$ cat config.mk
export PLATFORM = asap7
export DESIGN_NAME = conv_mac_seq_flat
export DESIGN_NICKNAME = d
export VERILOG_FILES = /design/src/rtl/conv_mac_seq_if.sv /design/src/rtl/conv_mac_seq.sv /design/src/flat_wrapper.sv
export SDC_FILE = /design/constraint.sdc
export NUM_CORES = 1
export LEC_CHECK = 0
export BUFFER_PORTS_ARGS = -buffer_cell BUFx2_ASAP7_75t_R
export CAP_MARGIN = 25
export CORE_MARGIN = 1
export CORE_UTILIZATION = 40
export CORNER = TC
export DETAILED_ROUTE_END_ITERATION = 12
export GPL_TIMING_DRIVEN = 0
export PLACE_DENSITY = 0.72
export SLEW_MARGIN = 25
export SYNTH_ARGS = -nofsm -noshare
export SYNTH_HDL_FRONTEND = slang
export SYNTH_SLANG_ARGS = --single-unit
export TNS_END_PERCENT = 5
$ cat constraint.sdc
# times in ps, capacitances in fF
create_clock -name clk -period 2960 [get_ports clk]
set_clock_uncertainty 5 [all_clocks]
set_input_delay 148 -clock clk [delete_from_list [all_inputs] [get_ports clk]]
set_output_delay 148 -clock clk [all_outputs]
set_load 5 [all_outputs]
$ cat src/rtl/conv_mac_seq_if.sv
// rtl/conv_mac_seq_if.sv - start/operand inputs and result handshake of the 3x3 MAC engine
interface conv_mac_seq_if;
  logic        convRst;
  logic [71:0] scope;
  logic [71:0] kernel;
  logic        resultReady;
  logic [19:0] result;
  logic        resultValid;
  logic        busy;

  // Operation controller / output collector side
  modport master (
    output convRst, scope, kernel, resultReady,
    input  result, resultValid, busy
  );

  // MAC engine side
  modport slave (
    input  convRst, scope, kernel, resultReady,
    output result, resultValid, busy
  );
endinterface

$ cat src/rtl/conv_mac_seq.sv
// rtl/conv_mac_seq.sv - sequential 9-tap signed 8-bit dot product, one MAC per cycle
module conv_mac_seq (
  input logic           clk,
  input logic           rst,
  conv_mac_seq_if.slave bus
);

  typedef enum logic [1:0] {IDLE, RUN, DONE} state_t;

  state_t             state;
  logic [71:0]        scope_snap;
  logic [71:0]        kernel_snap;
  logic [3:0]         idx;
  logic signed [19:0] acc;
  logic [19:0]        result_q;
  logic               valid_q;
  logic               busy_q;

  logic signed [7:0]  tap_s;
  logic signed [7:0]  tap_k;
  logic signed [15:0] prod;
  logic signed [19:0] prod_ext;
  logic signed [19:0] sum;

  // Select the current tap pair from the snapshots; idx never exceeds 8 while running
  always_comb begin
    tap_s = '0;
    tap_k = '0;
    for (int i = 0; i < 9; i++) begin
      if (idx == 4'(i)) begin
        tap_s = scope_snap[8*i +: 8];
        tap_k = kernel_snap[8*i +: 8];
      end
    end
  end

  // 9 x (-128 * -128) fits in 20 signed bits, so the plain sum never wraps
  assign prod     = tap_s * tap_k;
  assign prod_ext = {{4{prod[15]}}, prod};
  assign sum      = acc + prod_ext;

  // Control FSM: restart beats handshake, handshake beats sequencing
  always_ff @(posedge clk) begin
    if (rst) begin
      state       <= IDLE;
      scope_snap  <= '0;
      kernel_snap <= '0;
      idx         <= '0;
      acc         <= '0;
      result_q    <= '0;
      valid_q     <= 1'b0;
      busy_q      <= 1'b0;
    end else if (bus.convRst) begin
      state       <= RUN;
      scope_snap  <= bus.scope;
      kernel_snap <= bus.kernel;
      idx         <= '0;
      acc         <= '0;
      valid_q     <= 1'b0;
      busy_q      <= 1'b1;
    end else begin
      case (state)
        RUN: begin
          if (idx == 4'd8) begin
            result_q <= sum;
            state    <= DONE;
            valid_q  <= 1'b1;
            busy_q   <= 1'b0;
          end else begin
            acc <= sum;
            idx <= idx + 4'd1;
          end
        end
        DONE: begin
          if (bus.resultReady) begin
            state   <= IDLE;
            valid_q <= 1'b0;
          end
        end
        default: ;
      endcase
    end
  end

  assign bus.result      = result_q;
  assign bus.resultValid = valid_q;
  assign bus.busy        = busy_q;

endmodule

$ cat src/flat_wrapper.sv
// flat-port wrapper written by rule: the top's interface ports become plain ports
module conv_mac_seq_flat 
  (clk, rst, bus_convRst, bus_scope, bus_kernel, bus_resultReady, bus_result, bus_resultValid, bus_busy);
  conv_mac_seq_if bus_i ();
  input logic clk;
  input logic rst;
  input wire logic [$bits(bus_i.convRst)-1:0] bus_convRst;
  input wire logic [$bits(bus_i.scope)-1:0] bus_scope;
  input wire logic [$bits(bus_i.kernel)-1:0] bus_kernel;
  input wire logic [$bits(bus_i.resultReady)-1:0] bus_resultReady;
  output wire logic [$bits(bus_i.result)-1:0] bus_result;
  output wire logic [$bits(bus_i.resultValid)-1:0] bus_resultValid;
  output wire logic [$bits(bus_i.busy)-1:0] bus_busy;
  assign bus_i.convRst = bus_convRst;
  assign bus_i.scope = bus_scope;
  assign bus_i.kernel = bus_kernel;
  assign bus_i.resultReady = bus_resultReady;
  assign bus_result = bus_i.result;
  assign bus_resultValid = bus_i.resultValid;
  assign bus_busy = bus_i.busy;
  conv_mac_seq u_core (.clk(clk), .rst(rst), .bus(bus_i));
endmodule
$ cat asap7_excerpts/config.mk
# Excerpt of asap7/config.mk
# A value set with ?= is a default, which the design's own settings replace.
export DONT_USE_CELLS          = *x1p*_ASAP7* *xp*_ASAP7*
export DONT_USE_CELLS          += SDF* ICG*
export IO_PLACER_H             ?= M4
export IO_PLACER_V             ?= M5
export MIN_ROUTING_LAYER       ?= M2
export MIN_CLK_ROUTING_LAYER   ?= M4
export MAX_ROUTING_LAYER       ?= M7
$ cat asap7_excerpts/tech.lef
# Excerpt of asap7/lef/asap7_tech_1x_201209.lef
LAYER M2
  TYPE ROUTING ;
  DIRECTION HORIZONTAL ;
  WIDTH 0.018 ;
  PITCH 0.045 0.036 ;
END M2
LAYER M3
  TYPE ROUTING ;
  DIRECTION VERTICAL ;
  PITCH 0.036 ;
  WIDTH 0.018 ;
END M3
LAYER M4
  TYPE ROUTING ;
  DIRECTION HORIZONTAL ;
  PITCH 0.048 ;
  WIDTH 0.024 ;
END M4
LAYER M5
  TYPE ROUTING ;
  DIRECTION VERTICAL ;
  PITCH 0.048 ;
  WIDTH 0.024 ;
END M5
LAYER M6
  TYPE ROUTING ;
  DIRECTION HORIZONTAL ;
  PITCH 0.064 ;
  WIDTH 0.032 ;
END M6
LAYER M7
  TYPE ROUTING ;
  DIRECTION VERTICAL ;
  PITCH 0.064 ;
  WIDTH 0.032 ;
  TYPE ROUTING ;
  DIRECTION VERTICAL ;
END M7
# Excerpt of asap7/lef/asap7sc7p5t_28_R_1x_220121a.lef
SITE asap7sc7p5t
  CLASS CORE ;
  SIZE 0.054 BY 0.270 ;
END asap7sc7p5t
$ cat asap7_excerpts/setRC.tcl
# Excerpt of asap7/setRC.tcl
# Resistance in kohm and capacitance in fF, per um of wire. Final timing uses extracted values instead.
set_layer_rc -layer M2 -resistance 4.62311E-02 -capacitance 1.84542E-01
set_layer_rc -layer M3 -resistance 3.63251E-02 -capacitance 1.53955E-01
set_layer_rc -layer M4 -resistance 2.03083E-02 -capacitance 1.89434E-01
set_layer_rc -layer M5 -resistance 1.93005E-02 -capacitance 1.71593E-01
set_layer_rc -layer M6 -resistance 1.18619E-02 -capacitance 1.76146E-01
set_layer_rc -layer M7 -resistance 1.25311E-02 -capacitance 1.47030E-01
set_wire_rc -signal -resistance 3.23151E-02 -capacitance 1.73323E-01
set_wire_rc -clock -resistance 5.13971E-02 -capacitance 1.44549E-01
$ cat asap7_excerpts/cells.lib
/* Excerpt of the cell library that the flow read, with its values unchanged. Cells: for some kinds
   of gate, the type with the most total area after synthesis of the first run. It also covers part
   of the worst setup path after synthesis of the first run. Delay tables are given for some arcs of
   that path, cut to the rows and columns near its slews and loads. All files have the units and
   conditions of the first. Other cells, attributes and tables are omitted. */
/* asap7/lib/NLDM/asap7sc7p5t_INVBUF_RVT_TT_nldm_220122.lib.gz */
library (asap7sc7p5t_INVBUF_RVT_TT_nldm_211120) {
  delay_model : table_lookup;
  capacitive_load_unit (1,ff);
  leakage_power_unit : "1pW";
  time_unit : "1ps";
  voltage_unit : "1V";
  nom_temperature : 25;
  nom_voltage : 0.7;
  operating_conditions (PVT_0P7V_25C) {
    process : 1;
    temperature : 25;
    voltage : 0.7;
  }
  lu_table_template (delay_template_7x7_x1) {
    variable_1 : input_net_transition;
    variable_2 : total_output_net_capacitance;
  }
  cell (BUFx2_ASAP7_75t_R) {
    area : 0.0729;
    pin (Y) {
      direction : output;
      function : "A";
      timing () {
        related_pin : "A";
        timing_sense : positive_unate;
        timing_type : combinational;
        cell_fall (delay_template_7x7_x1) {
          index_1 ("5, 10, 20, 40");
          index_2 ("5.76, 11.52");
          values ( \
            "26.7805, 36.4587", \
            "28.4881, 38.1668", \
            "32.0155, 41.7962", \
            "38.7057, 48.4234" \
          );
        }
      }
    }
    pin (A) {
      direction : input;
      capacitance : 0.534279;
    }
  }
}
/* asap7/lib/NLDM/asap7sc7p5t_OA_RVT_TT_nldm_211120.lib.gz */
library (asap7sc7p5t_OA_RVT_TT_nldm_211120) {
  cell (OA211x2_ASAP7_75t_R) {
    area : 0.11664;
    leakage_power () {
      value : 158.446;
    }
    pin (Y) {
      direction : output;
      function : "(A1 * B * C) + (A2 * B * C)";
    }
    pin (A1) {
      direction : input;
      capacitance : 0.488092;
    }
    pin (A2) {
      direction : input;
      capacitance : 0.516908;
    }
    pin (B) {
      direction : input;
      capacitance : 0.393812;
    }
    pin (C) {
      direction : input;
      capacitance : 0.404454;
    }
  }
}
/* asap7/lib/NLDM/asap7sc7p5t_SEQ_RVT_TT_nldm_220123.lib */
library (asap7sc7p5t_SEQ_RVT_TT_nldm_220123) {
  lu_table_template (delay_template_7x7) {
    variable_1 : input_net_transition;
    variable_2 : total_output_net_capacitance;
  }
  cell (DFFHQNx1_ASAP7_75t_R) {
    area : 0.2916;
    leakage_power () {
      value : 229.737;
    }
    pin (QN) {
      direction : output;
      function : "IQN";
      timing () {
        related_pin : "CLK";
        timing_sense : non_unate;
        timing_type : rising_edge;
        cell_rise (delay_template_7x7) {
          index_1 ("5, 10");
          index_2 ("2.88, 5.76, 11.52");
          values ( \
            "59.6949, 73.0025, 96.6372", \
            "61.4278, 74.7336, 98.3684" \
          );
        }
      }
    }
    pin (CLK) {
      direction : input;
      capacitance : 0.474736;
    }
    pin (D) {
      direction : input;
      capacitance : 0.558822;
    }
    ff (IQN,IQNN) {
      clocked_on : "CLK";
      next_state : "!D";
    }
  }
}
/* asap7/lib/NLDM/asap7sc7p5t_SIMPLE_RVT_TT_nldm_211120.lib.gz */
library (asap7sc7p5t_SIMPLE_RVT_TT_nldm_211120) {
  lu_table_template (delay_template_7x7_x1) {
    variable_1 : input_net_transition;
    variable_2 : total_output_net_capacitance;
  }
  cell (AND2x2_ASAP7_75t_R) {
    area : 0.08748;
    pin (Y) {
      direction : output;
      function : "(A * B)";
      timing () {
        related_pin : "B";
        timing_sense : positive_unate;
        timing_type : combinational;
        cell_rise (delay_template_7x7_x1) {
          index_1 ("40, 80");
          index_2 ("1.44, 2.88");
          values ( \
            "29.1856, 32.8519", \
            "35.9253, 39.6315" \
          );
        }
      }
    }
    pin (A) {
      direction : input;
      capacitance : 0.483326;
    }
    pin (B) {
      direction : input;
      capacitance : 0.526322;
    }
  }
  cell (NAND2x1_ASAP7_75t_R) {
    area : 0.08748;
    leakage_power () {
      value : 91.2355;
    }
    pin (Y) {
      direction : output;
      function : "(!A) + (!B)";
    }
    pin (A) {
      direction : input;
      capacitance : 0.990183;
    }
    pin (B) {
      direction : input;
      capacitance : 0.990331;
    }
  }
  cell (OR2x2_ASAP7_75t_R) {
    area : 0.08748;
    pin (Y) {
      direction : output;
      function : "(A) + (B)";
      timing () {
        related_pin : "A";
        timing_sense : positive_unate;
        timing_type : combinational;
        cell_fall (delay_template_7x7_x1) {
          index_1 ("20, 40");
          index_2 ("1.44, 2.88");
          values ( \
            "27.2694, 30.695", \
            "31.9169, 35.3714" \
          );
        }
      }
    }
    pin (A) {
      direction : input;
      capacitance : 0.506717;
    }
    pin (B) {
      direction : input;
      capacitance : 0.520764;
    }
  }
}
Use of the excerpt's cells after synthesis of the first run
{"cell_type": "DFFHQNx1", "count": 191, "area_um2": 55.696}
{"cell_type": "OA211x2", "count": 181, "area_um2": 21.112}
{"cell_type": "NAND2x1", "count": 195, "area_um2": 17.059}
{"cell_type": "BUFx2", "count": 80, "area_um2": 5.832}
{"cell_type": "AND2x2", "count": 46, "area_um2": 4.024}
{"cell_type": "OR2x2", "count": 39, "area_um2": 3.412}
{"cell_type": "types not in the excerpt (44)", "count": 630, "area_um2": 72.011}
{"cell_type": "all cells", "count": 1362, "area_um2": 179.144}

Worst setup path after synthesis of the first run, arc by arc
No wires, ideal clock.
{"block": "synth_path_start", "path_type": "reg2reg", "launch_clk_at_ps": 0.0}
{"cell_type": "DFFHQNx1", "arc": "CLK -> QN", "edge_in_out": "rise -> rise", "input_transition_ps": 0.0, "output_load_fF": 5.35, "arc_delay_ps": 69.4}
{"cell_type": "NAND2x1", "arc": "A -> Y", "edge_in_out": "rise -> fall", "input_transition_ps": 57.4, "output_load_fF": 1.55, "arc_delay_ps": 18.6}
{"cell_type": "OR3x1", "arc": "C -> Y", "edge_in_out": "fall -> fall", "input_transition_ps": 19.3, "output_load_fF": 1.13, "arc_delay_ps": 33.1}
{"cell_type": "BUFx3", "arc": "A -> Y", "edge_in_out": "fall -> fall", "input_transition_ps": 14.7, "output_load_fF": 6.67, "arc_delay_ps": 27.1}
{"cell_type": "BUFx2", "arc": "A -> Y", "edge_in_out": "fall -> fall", "input_transition_ps": 19.5, "output_load_fF": 6.00, "arc_delay_ps": 32.2}
{"cell_type": "OA22x2", "arc": "A2 -> Y", "edge_in_out": "fall -> fall", "input_transition_ps": 24.5, "output_load_fF": 0.40, "arc_delay_ps": 28.0}
{"cell_type": "OA211x2", "arc": "C -> Y", "edge_in_out": "fall -> fall", "input_transition_ps": 8.7, "output_load_fF": 0.57, "arc_delay_ps": 35.7}
{"cell_type": "OA21x2", "arc": "B -> Y", "edge_in_out": "fall -> fall", "input_transition_ps": 12.6, "output_load_fF": 0.53, "arc_delay_ps": 17.8}
{"cell_type": "BUFx2", "arc": "A -> Y", "edge_in_out": "fall -> fall", "input_transition_ps": 8.8, "output_load_fF": 6.04, "arc_delay_ps": 28.5}
{"cell_type": "OR2x2", "arc": "A -> Y", "edge_in_out": "fall -> fall", "input_transition_ps": 24.5, "output_load_fF": 1.83, "arc_delay_ps": 29.2}
{"cell_type": "FAx1", "arc": "A -> SN", "edge_in_out": "fall -> fall", "input_transition_ps": 12.7, "output_load_fF": 2.00, "arc_delay_ps": 64.2}
{"cell_type": "FAx1", "arc": "B -> CON", "edge_in_out": "fall -> rise", "input_transition_ps": 47.6, "output_load_fF": 0.62, "arc_delay_ps": 32.3}
{"cell_type": "(+10 left out)"}
{"cell_type": "AND2x2", "arc": "B -> Y", "edge_in_out": "rise -> rise", "input_transition_ps": 80.0, "output_load_fF": 0.95, "arc_delay_ps": 34.7}
{"cell_type": "OAI21x1", "arc": "A2 -> Y", "edge_in_out": "rise -> fall", "input_transition_ps": 12.0, "output_load_fF": 0.55, "arc_delay_ps": 9.0}
{"cell_type": "AO21x1", "arc": "A1 -> Y", "edge_in_out": "fall -> fall", "input_transition_ps": 13.7, "output_load_fF": 1.25, "arc_delay_ps": 24.6}
{"cell_type": "OA211x2", "arc": "C -> Y", "edge_in_out": "fall -> fall", "input_transition_ps": 14.4, "output_load_fF": 1.10, "arc_delay_ps": 39.2}
{"cell_type": "OR4x1", "arc": "B -> Y", "edge_in_out": "fall -> fall", "input_transition_ps": 14.4, "output_load_fF": 1.04, "arc_delay_ps": 38.2}
{"cell_type": "AO221x1", "arc": "B2 -> Y", "edge_in_out": "fall -> fall", "input_transition_ps": 16.4, "output_load_fF": 0.57, "arc_delay_ps": 29.8}
{"cell_type": "AO21x1", "arc": "B -> Y", "edge_in_out": "fall -> fall", "input_transition_ps": 11.2, "output_load_fF": 3.10, "arc_delay_ps": 31.4}
{"cell_type": "OA21x2", "arc": "A2 -> Y", "edge_in_out": "fall -> fall", "input_transition_ps": 25.1, "output_load_fF": 1.06, "arc_delay_ps": 28.9}
{"cell_type": "OR4x1", "arc": "D -> Y", "edge_in_out": "fall -> fall", "input_transition_ps": 10.3, "output_load_fF": 0.39, "arc_delay_ps": 35.9}
{"cell_type": "OA211x2", "arc": "B -> Y", "edge_in_out": "fall -> fall", "input_transition_ps": 12.5, "output_load_fF": 3.37, "arc_delay_ps": 42.8}
{"cell_type": "XNOR2x1", "arc": "A -> Y", "edge_in_out": "fall -> fall", "input_transition_ps": 22.1, "output_load_fF": 0.44, "arc_delay_ps": 22.4}
{"cell_type": "AO32x2", "arc": "B1 -> Y", "edge_in_out": "fall -> fall", "input_transition_ps": 13.1, "output_load_fF": 0.56, "arc_delay_ps": 35.2}
{"block": "synth_capture", "arrival_ps": 1117.5, "required_time_ps": 2948.5, "setup_slack_ps": 1830.9}

==> results of run 1 <==
-- synthesized netlist by cell type, types with 7 or more instances --
master	instances
AND2x2	46
INVx1	133
AND3x1	19
NOR2x1	45
XOR2x2	30
OAI22x1	13
AO21x1	56
XNOR2x2	47
BUFx6f	7
OR4x1	17
OR3x1	32
NAND3x1	7
OR2x2	39
AOI21x1	8
OA211x2	181
DFFHQNx1	191
FAx1	65
NAND2x1	195
XNOR2x1	7
OA22x2	28
OA21x2	16
AND4x1	7
OAI21x1	21
BUFx3	10
AO32x1	8
BUFx2	80
MAJx2	13
-- path summary, 6_finish.rpt --
path                                 startpoint                                  to  slack, ps  cells after the start
max                  u_core.idx[0]$_SDFFE_PP0P_  u_core.bus.result[18]$_SDFFE_PP0P_       1710                     30
min          u_core.bus.result[19]$_SDFFE_PP0P_  u_core.bus.result[19]$_SDFFE_PP0P_         48                      1
min reg2reg  u_core.bus.result[19]$_SDFFE_PP0P_  u_core.bus.result[19]$_SDFFE_PP0P_         48                      1
max reg2reg          u_core.idx[0]$_SDFFE_PP0P_  u_core.bus.result[18]$_SDFFE_PP0P_       1710                     30
-- registers in the layout, summed over array words and instances, names as in the netlist --
name,count
u_core.state,1
u_core.scope_snap,72
u_core.acc,20
u_core.idx,4
u_core.bus.resultValid,1
u_core.bus.busy,1
u_core.kernel_snap,72
u_core.bus.result,20
-- routing by layer --
metal  wire length (um)  GRT usage [%]  vias to the layer above
M2                 1582          22.02                     7267
M6                    0              0                        0
M5                  131          2.318                        2
M7                    0              0                        -
M4                  395          2.509                      144
M3                 2352          22.13                      828
M1                    -              -                     4861
-- power breakdown --
| group | internal, mW | switching [mW] |
|---|---|---|
| clock | 0.0364 | 0.0326 |
| combinational | 0.0431 | 0.0444 |
| sequential | 0.0810 | 0.00400 |
| total | 0.161 | 0.0810 |
-- kinds of logic (layout without fill, tap and decap cells) --
group           Yosys count  after routing
compound gates          356            356
xor+xnor                 85             85
fa+ha+maj                78             78
buf+inv                 236            436
flops                   191            191
simple gates            416            416
-- area by class of cell --
type | instances | area share, %
Buffer | 99 | 4.071
Clock inverter | 12 | 1.036
Timing Repair Buffer | 168 | 6.041
Clock buffer | 20 | 2.309
Multi-Input combinational cell | 935 | 53.80
Sequential cell | 191 | 27.47
Tap cell | 156 | 2.244
Inverter | 137 | 3.021
==> impl_metrics.env, run 1 <==
export IMPL_status="finished, final reports clean"
export IMPL_synthSimpleGateAreaFrac_pct=21.14
export IMPL_chipHeight_um=23.16
export IMPL_drtIter0Drc=400
export IMPL_clkTransAtPathRegs_ps=20
export IMPL_htree_levels=4
export IMPL_synthTopCellsByArea="DFFHQNx1, OA211x2, NAND2x1"
export IMPL_synth_comb_area_leader="compound AO/OA/AOI/OAI gates"
export IMPL_min_path_type="reg -> reg"
export IMPL_syn_avg_cell_area_um2=0.1315
export IMPL_required_ps=3037
export IMPL_clock_sinks=191
export IMPL_final_common_cell="BUFx2"
export IMPL_synth_cell_types=50
export IMPL_power_leakage_nw=178.0
export IMPL_relSlewSlack_pct=55.35
export IMPL_dpl_cell_area_um2=195.9
export IMPL_route_detailed_drc=0
export IMPL_wl_um=4462
export IMPL_setup_viol=0
export IMPL_cp_num_buf_inv=6
export IMPL_cts_root_buffer="BUFx4"
export IMPL_fp_row_count=78
export IMPL_start_kind="flip-flop"
export IMPL_areaGrowthSynthToFinish_pct=13.16
export IMPL_total_power_uw=241.7
export IMPL_synthXorXnorAreaFrac_pct=7.675
export IMPL_vias=13100
export IMPL_finalHoldWorstSlack_ps=47.58
export IMPL_ys_seq_area_share_pct=31.09
export IMPL_period_minus_slack_ps=1250
export IMPL_viasPerCell=7.626
export IMPL_place_congestion=0.6187
export IMPL_powerDensity_nw_per_um2=1192
export IMPL_grtUsageTotal_pct=10.13
export IMPL_grt_pass1_vias=12240
export IMPL_fin_ws_ps=1710
export IMPL_n_antenna_cell=0
export IMPL_max_cap_violations=0
export IMPL_slowest_delay_ps=103
export IMPL_final_area_um2=202.7
export IMPL_multiInputGateArea_um2=109.1
export IMPL_postCtsSetupBuffers=0
export IMPL_grt_start_max_net_pins=19
export IMPL_cts_tree="done"
export IMPL_yosys_most_used_dff="DFFHQNx1"
export IMPL_start_util_pct=40.29
export IMPL_post_place_cells=1686
export IMPL_port_buffers=168
export IMPL_clk_path_buf_depth=2
export IMPL_cp_common_cell="FAx1"
export IMPL_pre_cts_ws_ps=1717
export IMPL_post_route_util_pct=45.59
export IMPL_grt_pass1_wl_um=6786
export IMPL_overflow=0
export IMPL_n_fill_cell=2200
export IMPL_drv_slew=0
export IMPL_ios=170
export IMPL_clk_latency_ps=92
export IMPL_drtPass1Iterations=6
export IMPL_worstPathArrival_ps=1327
export IMPL_yosys_warnings=1
export IMPL_instances_no_fill=1718
export IMPL_final_period_utilization_pct=42.22
export IMPL_fmax_ghz=0.8003
export IMPL_netlist_instances=1362
export IMPL_ctsResizeCount=0
export IMPL_tightest_slew_ps=142.9
export IMPL_cp_slowest_cell="FAx1"
export IMPL_yosysTopAreaCell="DFFHQNx1"
export IMPL_synthAdderAreaFrac_pct=8.358
export IMPL_vdd_ir_drop_max_uv=472.5
export IMPL_dpl_hpwl_um=3687
export IMPL_hold_viol_final=0
export IMPL_core_area_um2=444.7
export IMPL_synth_net_count=1575
export IMPL_async_reset_ff_share_pct=0
export IMPL_cp_top_family="adder cells"
export IMPL_cts_inserted_buffers=17
export IMPL_fin_setup_tns_ps=0
export IMPL_drive_gt1_share_pct=46.48
export IMPL_end_kind="flip-flop"
export IMPL_cp_max_fo=10
export IMPL_synth_top_area_share_pct=31.09
export IMPL_routedWlPerCell_um=2.597
export IMPL_antenna_left=0
export IMPL_final_cell_mix="BUFx2, NAND2x1, DFFHQNx1"
export IMPL_die_area_um2=536.5
export IMPL_ys_seq_elements=191
export IMPL_die_x_um=23.16
export IMPL_fin_nets=1762
export IMPL_netlist_area_um2=179.1
export IMPL_worstSetupPathType="reg -> reg"
export IMPL_holdBufCountCts=0
export IMPL_seq_area_um2=55.70
export IMPL_synth_compound_area_share_pct=23.72
export IMPL_grt_setup_unrepaired="no"
Note: power is estimated with default switching activity, not from simulation.
==> inputs of run 2 (changes only) <==
--- a/config.mk
+++ b/config.mk
@@ -5,6 +5,7 @@
 export SDC_FILE = /design/constraint.sdc
 export NUM_CORES = 1
 export LEC_CHECK = 0
+export ABC_AREA = 1
 export BUFFER_PORTS_ARGS = -buffer_cell BUFx2_ASAP7_75t_R
 export CAP_MARGIN = 25
 export CORE_MARGIN = 1
@@ -12,7 +13,7 @@
 export CORNER = TC
 export DETAILED_ROUTE_END_ITERATION = 12
 export GPL_TIMING_DRIVEN = 0
-export PLACE_DENSITY = 0.72
+export PLACE_DENSITY = 0.74
 export SLEW_MARGIN = 25
 export SYNTH_ARGS = -nofsm -noshare
 export SYNTH_HDL_FRONTEND = slang
==> constraint.sdc (replaced) <==
# times in ps, capacitances in fF
create_clock -name clk -period 1020 [get_ports clk]
set_clock_uncertainty 5 [all_clocks]
set_input_delay 51 -clock clk [delete_from_list [all_inputs] [get_ports clk]]
set_output_delay 51 -clock clk [all_outputs]
set_load 5 [all_outputs]
==> run 2 against run 1 <==
  * Cell count increased by 27%
  * Critical path depth increased by 4
  * Via count increased by 12%
  * Utilization increased by 6.2 points
  * Global-route usage increased by 0.16 points
  * Maximum frequency increased by 25%
  * Sequential power increased to 2.8 times the previous value
  * Sequential cell count unchanged
  * Combinational power increased to 2.8 times the previous value
  * Design area increased by 14%
  * Clock power increased to 2.7 times the previous value
==> impl_metrics.env, run 2 <==
export IMPL_status="finished, final reports clean"
export IMPL_drv_slew=0
export IMPL_clk_path_buf_depth=2
export IMPL_clock_sinks=191
export IMPL_end_kind="flip-flop"
export IMPL_wl_m4_um=470
export IMPL_tightest_slew_ps=155.7
export IMPL_relSlewSlack_pct=51.34
export IMPL_n_antenna_cell=0
export IMPL_place_congestion=0.5870
export IMPL_total_power_uw=672.8
export IMPL_crit_cells=34
export IMPL_vias=14720
export IMPL_yosys_most_used_dff="DFFHQNx1"
export IMPL_fin_setup_tns_ps=0
export IMPL_cp_max_fo=10
export IMPL_worstSetupPathType="reg -> reg"
export IMPL_r2r_cells=34
export IMPL_cts_tree="done"
export IMPL_drtPass1Iterations=4
export IMPL_cp_top_family="adder cells"
export IMPL_start_kind="flip-flop"
export IMPL_syn_avg_cell_area_um2=0.1224
export IMPL_min_path_type="in -> reg"
export IMPL_powerDensity_nw_per_um2=2914
export IMPL_worstPathArrival_ps=1077
export IMPL_grt_pass1_wl_um=7042
export IMPL_fp_row_count=78
export IMPL_clk_latency_ps=92
export IMPL_n_fill_cell=2041
export IMPL_ys_seq_area_share_pct=30.91
export IMPL_grt_pass1_vias=13660
export IMPL_htree_levels=4
export IMPL_chipHeight_um=23.22
export IMPL_grtUsageTotal_pct=10.29
export IMPL_cts_inserted_buffers=17
export IMPL_start_util_pct=40.41
export IMPL_multiInputGateArea_um2=106.3
export IMPL_wl_m3_um=2386
export IMPL_hold_viol_final=0
export IMPL_cp_slowest_cell="DFFHQNx2"
export IMPL_m2_length_um=1640
export IMPL_fin_nets=2220
export IMPL_yosys_warnings=1
export IMPL_grt_start_max_net_pins=19
export IMPL_yosysTopAreaCell="DFFHQNx1"
export IMPL_route_detailed_drc=0
export IMPL_required_ps=1094
export IMPL_die_area_um2=539.3
export IMPL_drive_gt1_share_pct=53.47
export IMPL_netlist_instances=1472
export IMPL_fmax_ghz=0.9969
export IMPL_slowest_delay_ps=70
export IMPL_vdd_ir_drop_max_uv=1456
export IMPL_synthTopCellsByArea="DFFHQNx1, OA21x2, FAx1"
export IMPL_setup_viol=0
export IMPL_dpl_cell_area_um2=197.0
export IMPL_grt_setup_unrepaired="yes"
export IMPL_overflow=0
export IMPL_clkTransAtPathRegs_ps=21
export IMPL_synth_cell_types=43
export IMPL_highest_layer="M5"
export IMPL_core_area_um2=445.8
export IMPL_yosys_top_cells_count="INVx1, OA21x2, DFFHQNx1, NAND2x1, NOR2x1"
export IMPL_period_minus_slack_ps=1003
export IMPL_synth_top_area_share_pct=30.91
export IMPL_top_regs="u_core.kernel_snap x72, u_core.scope_snap x72"
export IMPL_power_leakage_nw=213.5
export IMPL_routedWlPerCell_um=2.112
export IMPL_areaGrowthSynthToFinish_pct=28.14
export IMPL_cp_num_buf_inv=11
export IMPL_synth_net_count=1685
export IMPL_final_area_um2=230.9
export IMPL_post_route_util_pct=51.79
export IMPL_port_buffers=167
export IMPL_cts_root_buffer="BUFx4"
export IMPL_final_period_utilization_pct=98.34
export IMPL_max_cap_violations=0
export IMPL_final_common_cell="BUFx2"
export IMPL_netlist_area_um2=180.2
export IMPL_drtIter0Drc=270
export IMPL_final_cell_mix="BUFx2, INVx1, OA21x2"
export IMPL_viasPerCell=6.765
export IMPL_holdPathStages=4
export IMPL_antenna_left=0
export IMPL_seq_area_um2=55.71
export IMPL_die_x_um=23.22
export IMPL_wl_um=4596
export IMPL_dpl_hpwl_um=3445
export IMPL_async_reset_ff_share_pct=0
export IMPL_ys_seq_elements=191
export IMPL_ios=170
export IMPL_yosys_cell_count_top_type="INVx1"
[run 2: cell count changes after synthesis, moves of 15 or more]
| cell | delta |
|---|---|
| AND3x1 | +16 |
| AO21x1 | -15 |
| AOI21x1 | +29 |
| INVx1 | +139 |
| NAND2x1 | -76 |
| NOR2x1 | +26 |
| OA211x2 | -142 |
| OA21x2 | +236 |
| OA22x2 | -28 |
| OR2x2 | -35 |
| OR3x1 | -24 |
| OR4x1 | -15 |
| XNOR2x2 | -42 |
| XOR2x2 | +26 |
[run 2: cell type report]
class | instances | area share [%]
inverters | 280 | 5.425
repair buffers | 517 | 16.94
flip-flops and latches | 191 | 24.13
plain buffers | 77 | 2.747
well taps | 156 | 1.970
multi-input cells | 923 | 46.05
clock buffers | 23 | 1.920
clock inverters | 9 | 0.8084
[run 2: path summary, 6_finish.rpt]
check                                          from                                  to  slack, ps
hold reg to reg   u_core.bus.result[2]$_SDFFE_PP0P_   u_core.bus.result[2]$_SDFFE_PP0P_         58
hold / removal                        bus_scope[34]  u_core.scope_snap[34]$_SDFFE_PP0P_         10
setup / recovery         u_core.idx[3]$_SDFFE_PP0P_         u_core.acc[19]$_SDFFE_PP0P_         17
setup reg to reg         u_core.idx[3]$_SDFFE_PP0P_         u_core.acc[19]$_SDFFE_PP0P_         17
[run 2: what timing repair did]
item | CTS | global route
resized for setup | 6 | 16
setup buffers | 11 | 51
gates cloned | 0 | 1
endpoints found under the setup margin | 16 | 8
hold endpoints to repair | 151 | 5
hold buffers | 282 | 5
pin swaps | 15 | 30
[run 2: cells by family after synthesis]
logic type | synth area share [%]
xor+xnor | 5.819
flops | 30.91
simple gates | 18.39
fa+ha+maj | 7.583
compound gates | 26.96
buf+inv | 10.33
[run 2: metrics by stage]
stage | std cells | setup WS, ps | hold WS (ps)
after detailed placement | 1795 | -94.82 | 58.91
final | 2176 | 16.94 | 10.32
after CTS | 2119 | 0.9645 | 0.07210
after global placement | 1795 | -80.70 | 57.64
after floorplan | 1472 | -1.219 | 54.71
after global routing | 2176 | -11.83 | 2.338
[run 2: routing by layer]
layer,vias to the layer above,track usage (%)
M7,-,0
M6,0,0
M5,0,2.198
M4,116,2.459
M3,937,21.81
M2,8014,23.37
M1,5654,-
[run 2: report_power, final]
part	leakage (nW)	total (mW)	switching (mW)	internal [mW]
registers	43.2	0.241	0.00638	0.235
logic	162	0.245	0.124	0.121
clock network	7.83	0.187	0.0916	0.0949
[run 2: worst min-delay path: stages]
cell    delay (ps)
BUFx2           15
BUFx2           17
BUFx2           17
OA21x2          22
==> inputs of run 3 (changes only) <==
--- a/config.mk
+++ b/config.mk
@@ -7,13 +7,12 @@
 export LEC_CHECK = 0
 export ABC_AREA = 1
 export BUFFER_PORTS_ARGS = -buffer_cell BUFx2_ASAP7_75t_R
-export CAP_MARGIN = 25
-export CORE_MARGIN = 1
+export CAP_MARGIN = 30
 export CORE_UTILIZATION = 40
 export CORNER = TC
 export DETAILED_ROUTE_END_ITERATION = 12
 export GPL_TIMING_DRIVEN = 0
-export PLACE_DENSITY = 0.74
+export PLACE_DENSITY_LB_ADDON = 0.1
 export SLEW_MARGIN = 25
 export SYNTH_ARGS = -nofsm -noshare
 export SYNTH_HDL_FRONTEND = slang
==> run 3 against run 2 <==
  * Critical path depth is 1 lower
  * Non-clock buffer count increased by 2
  * Hold slack worse by 1.7 ps
  * Largest cell class unchanged
  * Largest power group unchanged
  * Highest routed layer is now M6
==> impl_metrics.env, run 3 (same netlist as run 2, synthesis figures left out) <==
export IMPL_drive_gt1_share_pct=53.51
export IMPL_vdd_ir_drop_max_uv=1774
export IMPL_grt_pass1_vias=13620
export IMPL_clkTransAtPathRegs_ps=19
export IMPL_cp_common_cell="FAx1"
export IMPL_drtIter0Drc=201
export IMPL_multiInputGateArea_um2=106.3
export IMPL_worstSetupPathType="reg -> reg"
export IMPL_cp_num_buf_inv=8
export IMPL_post_place_cells=1795
export IMPL_required_ps=1092
export IMPL_min_path_type="in -> reg"
export IMPL_cp_slowest_cell="FAx1"
export IMPL_grtUsageTotal_pct=10.48
export IMPL_start_util_pct=40.41
export IMPL_fin_setup_tns_ps=0
export IMPL_antenna_left=0
export IMPL_die_area_um2=539.3
export IMPL_worstPathArrival_ps=1055
export IMPL_drtPass1Iterations=4
export IMPL_top_regs="u_core.kernel_snap x72, u_core.scope_snap x72"
export IMPL_cp_top_family="compound AO/OA/AOI/OAI gates"
export IMPL_n_fill_cell=2437
export IMPL_areaGrowthSynthToFinish_pct=27.68
export IMPL_clock_sinks=191
export IMPL_cts_inserted_buffers=17
export IMPL_cts_tree="done"
export IMPL_die_x_um=23.22
export IMPL_final_cell_mix="BUFx2, INVx1, OA21x2"
export IMPL_relSlewSlack_pct=51.00
export IMPL_fmax_ghz=1.017
export IMPL_drv_slew=0
export IMPL_final_period_utilization_pct=96.36
export IMPL_fin_nets=2222
export IMPL_final_common_cell="BUFx2"
export IMPL_overflow=0
export IMPL_fp_row_count=78
export IMPL_clk_path_buf_depth=2
export IMPL_dpl_hpwl_um=3534
export IMPL_start_kind="flip-flop"
export IMPL_status="finished, final reports clean"
export IMPL_slowest_delay_ps=71
export IMPL_clk_latency_ps=94
export IMPL_vias=14260
export IMPL_chipHeight_um=23.22
export IMPL_wl_um=4597
export IMPL_grt_pass1_wl_um=6991
export IMPL_max_cap_violations=0
export IMPL_hold_viol_final=0
export IMPL_cp_max_fo=6
export IMPL_route_detailed_drc=0
export IMPL_instances_no_fill=2178
export IMPL_routedWlPerCell_um=2.111
export IMPL_core_area_um2=445.8
export IMPL_port_buffers=167
export IMPL_seq_area_um2=55.71
export IMPL_ios=170
export IMPL_period_minus_slack_ps=982.9
export IMPL_tightest_slew_ps=156.8
export IMPL_cts_root_buffer="BUFx4"
export IMPL_end_kind="flip-flop"
export IMPL_grt_start_max_net_pins=19
export IMPL_n_antenna_cell=0
export IMPL_powerDensity_nw_per_um2=2907
export IMPL_htree_levels=4
export IMPL_power_leakage_nw=210.4
export IMPL_viasPerCell=6.545
export IMPL_setup_viol=0
export IMPL_place_congestion=0.5650
==> run 3: cell types whose count changed in the layout (fill, tap and decap cells not counted), sizes merged <==
cell     before  now
BUF         617  621
CKINVDC       4    2
==> run 3: tightest hold or removal path, stage by stage <==
cell	delay, ps
BUFx2	15
BUFx2	17
BUFx2	17
OA21x2	22
==> run 3: repair_timing <==
| action | CTS | global route |
|---|---|---|
| resized for setup | 8 | 15 |
| hold endpoints to repair | 151 | 20 |
| setup endpoints to repair | 16 | 6 |
| setup buffers | 23 | 23 |
| hold buffers | 287 | 20 |
| pin swaps | 17 | 25 |
==> run 3: stage by stage <==
step                util [%]  hold slack [ps]  instance area (um^2)  total power [mW]  setup WS (ps)
floorplan                  -            54.71                 180.3            0.4387         -1.219
global placement       44.19            57.43                 197.0            0.4689         -91.47
detailed placement     44.19            57.97                 197.0            0.4697         -101.2
CTS                    50.67           0.5505                 225.9            0.6664          3.866
global route           51.60         0.003900                 230.0            0.6909        -0.4807
finish                 51.60            8.645                 230.0            0.6686          37.08
==> run 3: final timing paths <==
kind | from | to | slack (ps) | cells past startpoint
worst max-delay path | u_core.idx[0]$_SDFFE_PP0P_ | u_core.acc[18]$_SDFFE_PP0P_ | 37 | 33
worst min-delay path | bus_scope[37] | u_core.scope_snap[37]$_SDFFE_PP0P_ | 9 | 4
worst max register to register | u_core.idx[0]$_SDFFE_PP0P_ | u_core.acc[18]$_SDFFE_PP0P_ | 37 | 33
worst min register to register | u_core.bus.result[12]$_SDFFE_PP0P_ | u_core.bus.result[12]$_SDFFE_PP0P_ | 57 | 2
==> run 3: final cells by class <==
cell class | instances | share of cell area [%]
plain buffers | 76 | 2.757
flip-flops and latches | 191 | 24.22
inverters | 280 | 5.445
well taps | 156 | 1.978
clock buffers | 25 | 1.927
clock inverters | 7 | 0.5324
multi-input cells | 923 | 46.19
repair buffers | 520 | 16.95
==> run 3: report_power, final <==
group          switching [mW]  internal, mW  leakage (nW)
Combinational           0.122         0.123           160
Clock                  0.0894        0.0922          7.45
Sequential            0.00622         0.235          43.2
Total                   0.218         0.450           210
==> run 3: layer usage <==
metal	routed length (um)	track usage [%]	up-vias
M1	-	-	5659
M2	1859	23.69	7906
M3	2310	21.63	571
M4	304	3.146	118
M5	120	2.483	2
M6	3	0	0
M7	0	0	-
